--- config.mk ---
export PLATFORM = asap7
export DESIGN_NAME = cdb_arbiter
export DESIGN_NICKNAME = d
export VERILOG_FILES = /design/src/rtl/cdb_arbiter.sv
export SDC_FILE = /design/constraint.sdc
export NUM_CORES = 1
export LEC_CHECK = 0
export BUFFER_PORTS_ARGS = -buffer_cell BUFx4_ASAP7_75t_R
export CAP_MARGIN = 0
export CORE_UTILIZATION = 40
export CORNER = WC
export DETAILED_ROUTE_END_ITERATION = 6
export PLACE_DENSITY = 0.83
export SLEW_MARGIN = 20
export SYNTH_ARGS = -nofsm -noshare
export SYNTH_HDL_FRONTEND = slang
export SYNTH_SLANG_ARGS = --single-unit
export TNS_END_PERCENT = 5
--- constraint.sdc ---
# times in ps, capacitances in fF
create_clock -name clk1 -period 320 [get_ports clk1]
set_input_delay 16 -clock clk1 [delete_from_list [all_inputs] [get_ports clk1]]
set_output_delay 16 -clock clk1 [all_outputs]
set_load 1 [all_outputs]
--- src/rtl/cdb_arbiter.sv ---
// rtl/cdb_arbiter.sv - common data bus arbiter for add/mul/branch result broadcast (optional round-robin: CDB_RR_EN)
`timescale 1ns/1ps

module cdb_arbiter #(
    parameter int DATA_W = 8,
    parameter int TAG_W  = 3
) (
    input  logic              clk1,
    input  logic              rst,

    input  logic              add_valid,
    input  logic [TAG_W-1:0]  add_tag,
    input  logic [DATA_W-1:0] add_data,
    output logic              add_ready,

    input  logic              mul_valid,
    input  logic [TAG_W-1:0]  mul_tag,
    input  logic [DATA_W-1:0] mul_data,
    output logic              mul_ready,

    input  logic              bch_valid,
    input  logic [TAG_W-1:0]  bch_tag,
    input  logic [DATA_W-1:0] bch_data,
    output logic              bch_ready,

    input  logic              cdb_stall,

    output logic              cdb_valid,
    output logic [TAG_W-1:0]  cdb_tag,
    output logic [DATA_W-1:0] cdb_data,
    output logic [1:0]        cdb_src
);

    localparam logic [1:0] SRC_ADD = 2'd0;
    localparam logic [1:0] SRC_MUL = 2'd1;
    localparam logic [1:0] SRC_BCH = 2'd2;

    logic [1:0]        prio_q, prio_d;
    logic              cdb_valid_q, cdb_valid_d;
    logic [TAG_W-1:0]  cdb_tag_q, cdb_tag_d;
    logic [DATA_W-1:0] cdb_data_q, cdb_data_d;
    logic [1:0]        cdb_src_q, cdb_src_d;

    logic [2:0]        req;
    logic [2:0]        gnt;
    logic              gnt_any;
    logic [1:0]        win;

    assign req = {bch_valid, mul_valid, add_valid};

    // Pick the first valid requester starting at prio; nothing is granted in reset or stall.
    always_comb begin
        gnt     = 3'b000;
        gnt_any = 1'b0;
        win     = SRC_ADD;
        if (!rst && !cdb_stall) begin
            case (prio_q)
                2'd1: begin
                    if (req[1])      win = SRC_MUL;
                    else if (req[2]) win = SRC_BCH;
                    else             win = SRC_ADD;
                end
                2'd2: begin
                    if (req[2])      win = SRC_BCH;
                    else if (req[0]) win = SRC_ADD;
                    else             win = SRC_MUL;
                end
                default: begin
                    if (req[0])      win = SRC_ADD;
                    else if (req[1]) win = SRC_MUL;
                    else             win = SRC_BCH;
                end
            endcase
            gnt_any = |req;
            if (gnt_any) gnt[win] = 1'b1;
        end
    end

    assign add_ready = gnt[0];
    assign mul_ready = gnt[1];
    assign bch_ready = gnt[2];

    // Next broadcast: load the winner, clear valid when idle, freeze everything under stall.
    always_comb begin
        cdb_valid_d = cdb_valid_q;
        cdb_tag_d   = cdb_tag_q;
        cdb_data_d  = cdb_data_q;
        cdb_src_d   = cdb_src_q;
        if (!cdb_stall) begin
            cdb_valid_d = gnt_any;
            if (gnt_any) begin
                cdb_src_d = win;
                case (win)
                    SRC_MUL: begin
                        cdb_tag_d  = mul_tag;
                        cdb_data_d = mul_data;
                    end
                    SRC_BCH: begin
                        cdb_tag_d  = bch_tag;
                        cdb_data_d = bch_data;
                    end
                    default: begin
                        cdb_tag_d  = add_tag;
                        cdb_data_d = add_data;
                    end
                endcase
            end
        end
    end

    // Priority pointer: after a transfer the winner's successor leads; fixed policy pins it at add.
    always_comb begin
`ifdef CDB_RR_EN
        prio_d = prio_q;
        if (gnt_any) prio_d = (win == SRC_BCH) ? 2'd0 : win + 2'd1;
`else
        prio_d = 2'd0;
`endif
    end

    // State registers; reset discards any held broadcast and restarts priority at add.
    always_ff @(posedge clk1 or posedge rst) begin
        if (rst) begin
            prio_q      <= 2'd0;
            cdb_valid_q <= 1'b0;
            cdb_tag_q   <= '0;
            cdb_data_q  <= '0;
            cdb_src_q   <= 2'd0;
        end else begin
            prio_q      <= prio_d;
            cdb_valid_q <= cdb_valid_d;
            cdb_tag_q   <= cdb_tag_d;
            cdb_data_q  <= cdb_data_d;
            cdb_src_q   <= cdb_src_d;
        end
    end

    assign cdb_valid = cdb_valid_q;
    assign cdb_tag   = cdb_tag_q;
    assign cdb_data  = cdb_data_q;
    assign cdb_src   = cdb_src_q;

endmodule

After elaboration in Yosys (flattened, before gate mapping)
Cells that the tools add are included.
- logic and storage cells: 26
- bits in registers: 14
- output and inout bits: 17
- input bits: 39
- bitwise operators: 1
- muxes and demuxes: 11
- equal/unequal tests: 2
- reduce and logical (&&, ||, !) cells: 6
- order comparisons: 2
- operators with widths (operator ; number):
    case mux 8 bit (2 select lines) ; 1
    2-to-1 mux 2 bit ; 4
    2-to-1 mux 3 bit ; 2
    case mux 3 bit (2 select lines) ; 1
    less-than comparator 2 x 3 -> 1 bit (second input constant) ; 1
    OR reduction 3 bit ; 1
    demux 1 bit (select 2 bit) ; 1
    equality test 2 x 1 -> 1 bit (second input constant) ; 1
    equality test 2 bit (second input constant) ; 1
    >= comparator 2 x 1 -> 1 bit (second input constant) ; 1
    logical AND 1 bit ; 2
    logical NOT 1 bit ; 2
    2-to-1 mux 1 bit ; 2
    AND reduction 2 bit ; 1
    inverter 1 bit ; 1

Depth between registers and ports, before layout
Gate-level depths: netlist of run 1.
- depth in word-level cells: 9
- mapped depth: 5
- gate-level depth less buffers: 4

Least setup slack after synthesis of run 1
Ideal clock, no wire load.
- path kind: input -> register
- from: input mul_valid
- to: register cdb_data_q[2], in the netlist cdb_data[2]
- required time: 280.7 ps
- library setup time: 39.3 ps
- buffers on the path: 1
- stages: 5
- setup slack: 82.2 ps
- arrival: 198.5 ps
- cell sequence: OR2x4 > OAI21x1 > BUFx4f > AOI21x1 > AOI22x1
- longest elaborated chain between the ends: 6
- elaborated cells between the ends (all ways): 10
- those cells by class: eq/ne: 2; mux: 6; reduce/logical: 2
- RTL lines (element ; line ; RTL):
    from (decl) ; 16 ; input logic mul_valid,
    2-to-1 mux 2 bit ; 70 ; else if (req[1]) win = SRC_MUL;
    2-to-1 mux 2 bit ; 69 ; if (req[0]) win = SRC_ADD;
    2-to-1 mux 2 bit (2 in series) ; 56 ; if (!rst && !cdb_stall) begin
    equality test 2 bit or equality test 2 x 1 -> 1 bit (tied branches) ; 93 ; case (win)
    case mux 8 bit (2 select lines) ; 93 ;
    to (signal assigned) ; 133 ; cdb_data_q <= cdb_data_d;
    to (decl) ; 41 ; logic [DATA_W-1:0] cdb_data_q, cdb_data_d;
Parallel ways exist; a longest one is shown, timed or not. The select of a mux whose other input is x is not followed.
A chain may end at the register's enable or synchronous reset.

Final worst setup path of run 1
- from: input cdb_stall
- to: output bch_ready
- longest elaborated chain between the ends: 3
- RTL lines (element ; line ; RTL):
    from (decl) ; 26 ; input logic cdb_stall,
    logical NOT 1 bit ; - ;
    logical AND 1 bit ; 56 ;
    2-to-1 mux 3 bit ; 56 ;
    to (decl) ; 24 ; output logic bch_ready,
Every way passes these cells.

==> run metrics, run 1 <==
kind of critical path=in -> out; Main synth FF type=DFFASRHQNx1; root buffer selected by CTS=BUFx2; Starting Density=43.0%; Wirelength per Cell=1.49 um; total power after layout=0.000121 W; # Post-CTS Setup Buffers=0; Max clock buf depth=2; Net count, final=215; PwrDens=5780 nW/um^2; Post-Place Cells=208; top area cells in the synthesized netlist=DFFASRHQNx1 40%, AND2x2 12%, AO21x1 12%, INVx1 5.3%, AND2x4 3.3%; Synth Area per Inst=0.130 sq um; setup TNS=0 ps; WP data required=304 ps; CTS tree=done; Sw Share=27.3%; Routed Antenna Nets=0; gpl congestion=0.513; Mapped Cells=101; worst-margin pin slew=180 ps; GRT Total Usage=6.84%; DR DRC count=0; max-slew violation count=0; io pins=56; clock sink total=14; Netlist cell types=21; Syn-to-layout area delta=59.2%; final std cells w/o fill=215; minimum clock period=277 ps; Clk pwr share=23.9%; Site Rows=20; Startpoint Class=primary input; P_leak=235 nW; vias in the first global route=1,266; Post-synth top cells=18 x AND2x2, 18 x AO21x1, 16 x INVx1, 14 x DFFASRHQNx1; max frequency=3610 MHz; Synth warnings=1; Hold WC Path Type=in -> async; area of the multi-input gates=6.68 sq um; share of synthesized flip-flops with an asynchronous set or reset=100%; top cell type's share of synthesized area=40.3%; Fillers=179; Worst Slack Setup Final=42.8 ps; Reg power frac=36.1%; port bufs=55; FF/Latch Area=5.31 sq um; pre-CTS setup slack=26.9 ps; unrepaired setup endpoints after global routing=no; Yosys reg bits=14; Final Hold Violating Endpoints=0; final wirelength=321 um; largest net degree at the start of global routing=15; total CTS buffers=3; status=finished, final reports clean; register area share after synthesis=40.3%; total grt overflow=0; worst-skew pair later-pin latency=63 ps; Worst Path Max Fanout=7; max_cap viols=0; share of cells above drive strength 1=53.7%; Die Y=7.74 um; leading area contributor after synthesis=DFFASRHQNx1; clk slew on worst S/H paths=41 ps; final core utilization=68.5%; core area=30.6 sq um; fin crit share=86.6%; crit path DAT=261 ps; Fin Clk Skew=0 ps; overall via count from detail_route=1,169; largest vdd supply drop=4.02 mV; # H-tree levels=1; final-report setup violation count=0; P_int=0.0000879 W; Psw=0.0000331 W; Logic pwr share=40.0%; First-pass DRT Iterations=2; die width=7.74 um; synthesized area=13.2 sq um; DRT iter0 DRCs=11; first-pass GRT wire length=522 um; Max transition margin=43.6%; n_diodes=0; post-DP HPWL=284 um; via density per instance=5.44; Die Footprint=59.9 sq um; CP Capture Type=primary output
stage by stage:
step,instance area [sq um],hold slack [ps]
2_1_floorplan,13.7,26.6
3_3_place_gp,20.4,68.0
3_5_place_dp,20.4,68.6
4_1_cts,21.0,7.79
5_1_grt,21.0,9.47
6_report,21.0,4.90
power groups by stage:
stage	clock [W]	sequential (W)	combinational [W]
finish	0.0000290	0.0000438	0.0000485
global route	0.0000309	0.0000441	0.0000510
CTS	0.0000291	0.0000438	0.0000490
detailed placement	0	0.0000448	0.0000484
global placement	0	0.0000448	0.0000478
floorplan	0	0.0000444	0.0000252
layout by cell type (no fill, tap or decap), drive strengths merged:
cell type,netlist,final
NOR2,2,2
DFFASRHQN,14,14
AOI21,2,2
AO21,18,18
AOI22,2,2
AO32,3,3
AO221,2,2
OA22,3,3
AND3,3,3
INV,17,17
AND2,21,21
OR3,1,1
OA21,3,3
OAI21,3,3
NAND2,2,2
BUF,3,64
OR2,1,1
TIEHI,1,14
path summary, 6_finish.rpt:
| path | from | endpoint | slack (ps) | cells past startpoint |
|---|---|---|---|---|
| worst min register to register | cdb_data[2]$_DFFE_PP0P_ | cdb_data[2]$_DFFE_PP0P_ | 85 | 1 |
| worst max register to register | cdb_data[5]$_DFFE_PP0P_ | cdb_data[5]$_DFFE_PP0P_ | 129 | 2 |
| worst max-delay path | cdb_stall | bch_ready | 43 | 6 |
| min in group clk1 | bch_valid | cdb_src[1]$_DFFE_PP0P_ | 18 | 3 |
| worst min-delay path | rst | cdb_tag[2]$_DFFE_PP0P_ | 5 | 2 |
| max in group asynchronous | rst | cdb_src[0]$_DFFE_PP0P_ | 271 | 2 |
layer usage:
metal	vias up	wire length [um]	track usage [%]
M2	583	94	11.7
M3	79	159	14.6
M6	0	0	0
M7	-	0	0
M1	470	-	-
M5	0	33	3.79
M4	37	33	3.43
repair_timing:
| item | CTS | global route |
|---|---|---|
| resized for setup | 0 | 0 |
| hold buffers | 3 | 0 |
| hold endpoints to repair | 3 | 0 |
layout make-up:
| class | instances | area share (%) |
|---|---|---|
| tie cells | 14 | 2.92 |
| inverters | 17 | 3.62 |
| well taps | 40 | 5.56 |
| repair buffers | 60 | 28.9 |
| flip-flops and latches | 14 | 25.3 |
| multi-input cells | 66 | 31.8 |
| clock buffers | 4 | 1.88 |
flip-flops by register name, indices dropped and copies added, names as in the netlist:
signal and count:
cdb_tag 3, cdb_valid 1, cdb_data 8, cdb_src 2
critical path: stages:
cell	delay, ps
BUFx2	24
BUFx4	41
NOR2x1	46
AND3x1	63
AND2x4	38
BUFx4	33
cell families after synthesis:
| logic type | after synthesis | share of synthesized area, % |
|---|---|---|
| and+or+nand+nor | 30 | 21.6 |
| DFF | 14 | 40.3 |
| buffers and inverters | 20 | 8.64 |
| AOI/OAI and AO/OA | 36 | 29.1 |
| other | 1 | 0.332 |
Note: power is estimated with default switching activity, not from simulation.
==> run 2: changes to the inputs <==
Settings changed: PLACE_DENSITY 0.83 to 0.82.
==> run 2 against run 1 <==
Compared with the run above:
- power decreased by 7.5%
- critical path depth did not move
- count of clock-buffer cells in the layout fell by 1
- global-route usage rose by 0.67 points
- setup slack got worse by 2.9 ps
- fmax decreased by 1.0%
- design area decreased by 1.2%
- non-clock buffer count unchanged
- final cell count down 0.47%
- core utilization shrank 0.81 points
- highest routed layer unchanged
==> run metrics, run 2 (synthesis gave the netlist of run 1 again) <==
status=finished, final reports clean; WP data required=304 ps; FF/Latch Area=5.31 sq um; # H-tree levels=1; minimum clock period=280 ps; First-pass DRT Iterations=3; Fillers=190; total CTS buffers=3; Site Rows=20; total grt overflow=0; CP Capture Type=primary output; max frequency=3570 MHz; clock sink total=14; crit path DAT=264 ps; Syn-to-layout area delta=57.4%; core area=30.6 sq um; commonest non-fill, non-tap cell in the layout=BUFx4; Max clock buf depth=2; largest vdd supply drop=3.69 mV; max_cap viols=0; max reg flops=8; Hold WC Path Type=in -> async; n_diodes=0; CTS-repair resized insts=0; DR DRC count=0; final wirelength=341 um; DRT M2 WL=101 um; overall via count from detail_route=1,174; CP max stage delay=66 ps; total power after layout=0.000112 W; vias in the first global route=1,310; Crit-path slowest cell=AND3x1; final hold slack=9.99 ps; area of the multi-input gates=6.68 sq um; Fin Clk Skew=0 ps; M3 WL=169 um; crit path cell chain=BUFx2 -> BUFx4 -> NOR2x1 -> AND3x1 -> AND2x4 -> BUFx4; Wirelength per Cell=1.59 um; Max transition margin=42.3%; port bufs=55; GRT Total Usage=7.51%; PwrDens=5410 nW/um^2; RR Startpoint=cdb_data[5]$_DFFE_PP0P_; CTS tree=done; Startpoint Class=primary input; commonest non-fill, non-tap cells in the layout=55 x BUFx4, 18 x AND2x2, 18 x AO21x1, 16 x INVx1; M4 wire len=38 um; # Post-CTS Setup Buffers=0; CP delay by family, top=simple AND/OR/NAND/NOR gates; largest net degree at the start of global routing=15; top layer in use=M5; Die Footprint=59.9 sq um; Final Hold Violating Endpoints=0; max-slew violation count=0; WP buf/inv=3; Routed Antenna Nets=0; via density per instance=5.49; final-report setup violation count=0; P_leak=230 nW; first-pass GRT wire length=564 um; kind of critical path=in -> out; Net count, final=215; Worst Path Max Fanout=7; die width=7.74 um; worst-margin pin slew=185 ps; Starting Density=43.0%; root buffer selected by CTS=BUFx2; gpl congestion=0.485; post-DP HPWL=292 um; CP Launch Point=cdb_stall; Die Y=7.74 um; fin crit share=87.5%; DRT iter0 DRCs=12; setup TNS=0 ps; share of cells above drive strength 1=53.4%; clk slew on worst S/H paths=37 ps; Area after DPL=20.3 sq um; io pins=56; post-route cell area=20.7 sq um; CP most frequent cell=BUFx4; worst-skew pair later-pin latency=61 ps; unrepaired setup endpoints after global routing=no
==> run 2: cell types whose count changed in the layout (fill, tap and decap cells not counted) <==
cell	delta
BUFx6f	-1
BUFx8	-1
BUFx2	+1
==> run 2: report_power, final <==
part           switching [W]  internal, W  leakage (nW)   total, W
Sequential        0.00000256    0.0000413          34.2  0.0000439
Combinational      0.0000176    0.0000308           193  0.0000486
Clock              0.0000122   0.00000754          2.83  0.0000197
==> run 2: timing repair <==
item,in CTS,in global routing
hold buffers,3,0
setup endpoints to repair,0,0
endpoints found under the hold margin,3,0
==> run 2: final cells by class <==
type	instances	share of cell area, %
Inverter	17	3.66
Timing Repair Buffer	60	28.9
Tap cell	40	5.63
Multi-Input combinational cell	66	32.2
Tie cell	14	2.96
Clock buffer	3	1.06
Sequential cell	14	25.6
==> run 2: metal layers <==
layer  up-vias  global-route usage (%)
M3          78                    16.2
M5           0                    4.22
M7           -                       0
M2         588                    12.5
M1         469                       -
M6           0                       0
M4          39                    3.85
==> run 2: worst paths after layout <==
check,slack (ps),to,depth (start not counted)
worst max-delay path,40,bch_ready,6
worst min-delay path,10,cdb_data[5]$_DFFE_PP0P_,2
worst max register to register,129,cdb_data[5]$_DFFE_PP0P_,2
worst min register to register,82,cdb_data[2]$_DFFE_PP0P_,1
max in group asynchronous,268,cdb_tag[2]$_DFFE_PP0P_,2
min in group clk1,22,cdb_src[1]$_DFFE_PP0P_,3
==> run 2: stage by stage <==
step                      worst slack, ps  instances  utilization (%)
final                                39.9        214             67.7
after global routing                 32.3        214             67.7
after CTS                            41.2        214             67.7
after detailed placement             27.5        208             66.2
after global placement               32.5        208             66.2
after floorplan                      82.2        114                -
==> run 3: changes to the inputs <==
Settings changed: MAX_ROUTING_LAYER set to M5, TNS_END_PERCENT 5 to 1.
==> run 3 against run 2 <==
Compared with the run above:
- clock skew unchanged
- wire length increased by 0.59%
- via count unchanged
- final cell count unchanged
- count of clock-buffer cells in the layout did not move
- power hardly changed
- setup slack gained 0.35 ps
- largest cell class unchanged
==> run metrics, run 3 (synthesis gave the netlist of run 1 again) <==
status=finished, final reports clean; Fin Clk Skew=0 ps; Die Footprint=59.9 sq um; CP delay by family, top=simple AND/OR/NAND/NOR gates; max_cap viols=0; Syn-to-layout area delta=57.4%; # H-tree levels=1; Post-CTS Hold Fix Bufs=3; n_diodes=0; First-pass DRT Iterations=3; final-report setup violation count=0; r2r setup slk=129 ps; P_leak=230 nW; Routed Antenna Nets=0; CP most frequent cell=BUFx4; unrepaired setup endpoints after global routing=no; # Post-CTS Setup Buffers=0; crit path cell chain=BUFx2 -> BUFx4 -> NOR2x1 -> AND3x1 -> AND2x4 -> BUFx4; vias in the first global route=1,299; CTS tree=done; fin crit share=87.4%; post-DP HPWL=296 um; final wirelength=343 um; final hold slack=8.04 ps; WP data required=304 ps; setup TNS=0 ps; commonest non-fill, non-tap cells in the layout=55 x BUFx4, 18 x AND2x2, 18 x AO21x1, 16 x INVx1; Max clock buf depth=2; io pins=56; clk slew on worst S/H paths=37 ps; WP buf/inv=3; largest vdd supply drop=3.90 mV; root buffer selected by CTS=BUFx2; via density per instance=5.49; max-slew violation count=0; gpl congestion=0.534; Fillers=174; total grt overflow=0; max frequency=3570 MHz; PwrDens=5420 nW/um^2; share of cells above drive strength 1=53.4%; Area after DPL=20.3 sq um; die width=7.74 um; Die Y=7.74 um; core area=30.6 sq um; commonest non-fill, non-tap cell in the layout=BUFx4; DRT iter0 DRCs=9; post-route cell area=20.7 sq um; CTS-repair resized insts=0; Worst Path Max Fanout=7; Wirelength per Cell=1.60 um; Net count, final=215; first-pass GRT wire length=556 um; DR DRC count=0; largest net degree at the start of global routing=15; minimum clock period=280 ps; Site Rows=20; port bufs=55; overall via count from detail_route=1,174; GRT Total Usage=9.78%; Post-Place Cells=208; total CTS buffers=3; Crit-path slowest cell=AND3x1; final std cells w/o fill=214; worst-margin pin slew=181 ps; kind of critical path=in -> out; max reg flops=8; crit path DAT=264 ps; Starting Density=43.0%; Final Hold Violating Endpoints=0; CP Capture Type=primary output; clock sink total=14; Startpoint Class=primary input; CP max stage delay=66 ps; Max transition margin=43.4%; worst-skew pair later-pin latency=61 ps; Hold WC Path Type=in -> async
run 3: power breakdown:
group          leakage, nW  switching [W]   total, W  internal [W]
clock                 2.83      0.0000121  0.0000197    0.00000754
sequential            34.2     0.00000257  0.0000439     0.0000413
combinational          193      0.0000176  0.0000486     0.0000308
run 3: per-stage QoR:
step	power, W	utilization [%]	worst slack, ps
3_5_place_dp	0.0000932	66.2	28.2
6_report	0.000112	67.7	40.2
3_3_place_gp	0.0000923	66.2	32.4
2_1_floorplan	0.0000696	-	82.2
5_1_grt	0.000117	67.7	30.0
4_1_cts	0.000113	67.7	40.9
run 3: area by class of cell:
class | count | area (sq um) | share of cell area, %
inverter | 17 | 0.758 | 3.66
multi-input combinational | 66 | 6.68 | 32.2
sequential | 14 | 5.31 | 25.6
tie | 14 | 0.612 | 2.96
timing repair buffer | 60 | 5.98 | 28.9
clock buffer | 3 | 0.219 | 1.06
tap | 40 | 1.17 | 5.63
run 3: final timing paths:
kind,startpoint,to,depth (start not counted)
max in group asynchronous,rst,cdb_data[7]$_DFFE_PP0P_,2
max reg2reg,cdb_data[1]$_DFFE_PP0P_,cdb_data[1]$_DFFE_PP0P_,3
max,cdb_stall,bch_ready,6
min reg2reg,cdb_data[4]$_DFFE_PP0P_,cdb_data[4]$_DFFE_PP0P_,1
min,rst,cdb_tag[2]$_DFFE_PP0P_,2
min in group clk1,cdb_stall,cdb_valid$_DFFE_PP0N_,3
run 3: routing by layer:
layer / vias up / track usage [%] / part of all wire [%] / wire length, um
M1: 469 / - / - / -
M2: 585 / 12.6 / 30 / 103
M3: 83 / 15.6 / 49 / 169
M4: 37 / 3.36 / 9.3 / 32
M5: 0 / 5.36 / 11 / 37
M6: 0 / - / 0 / 0
M7: - / - / 0 / 0
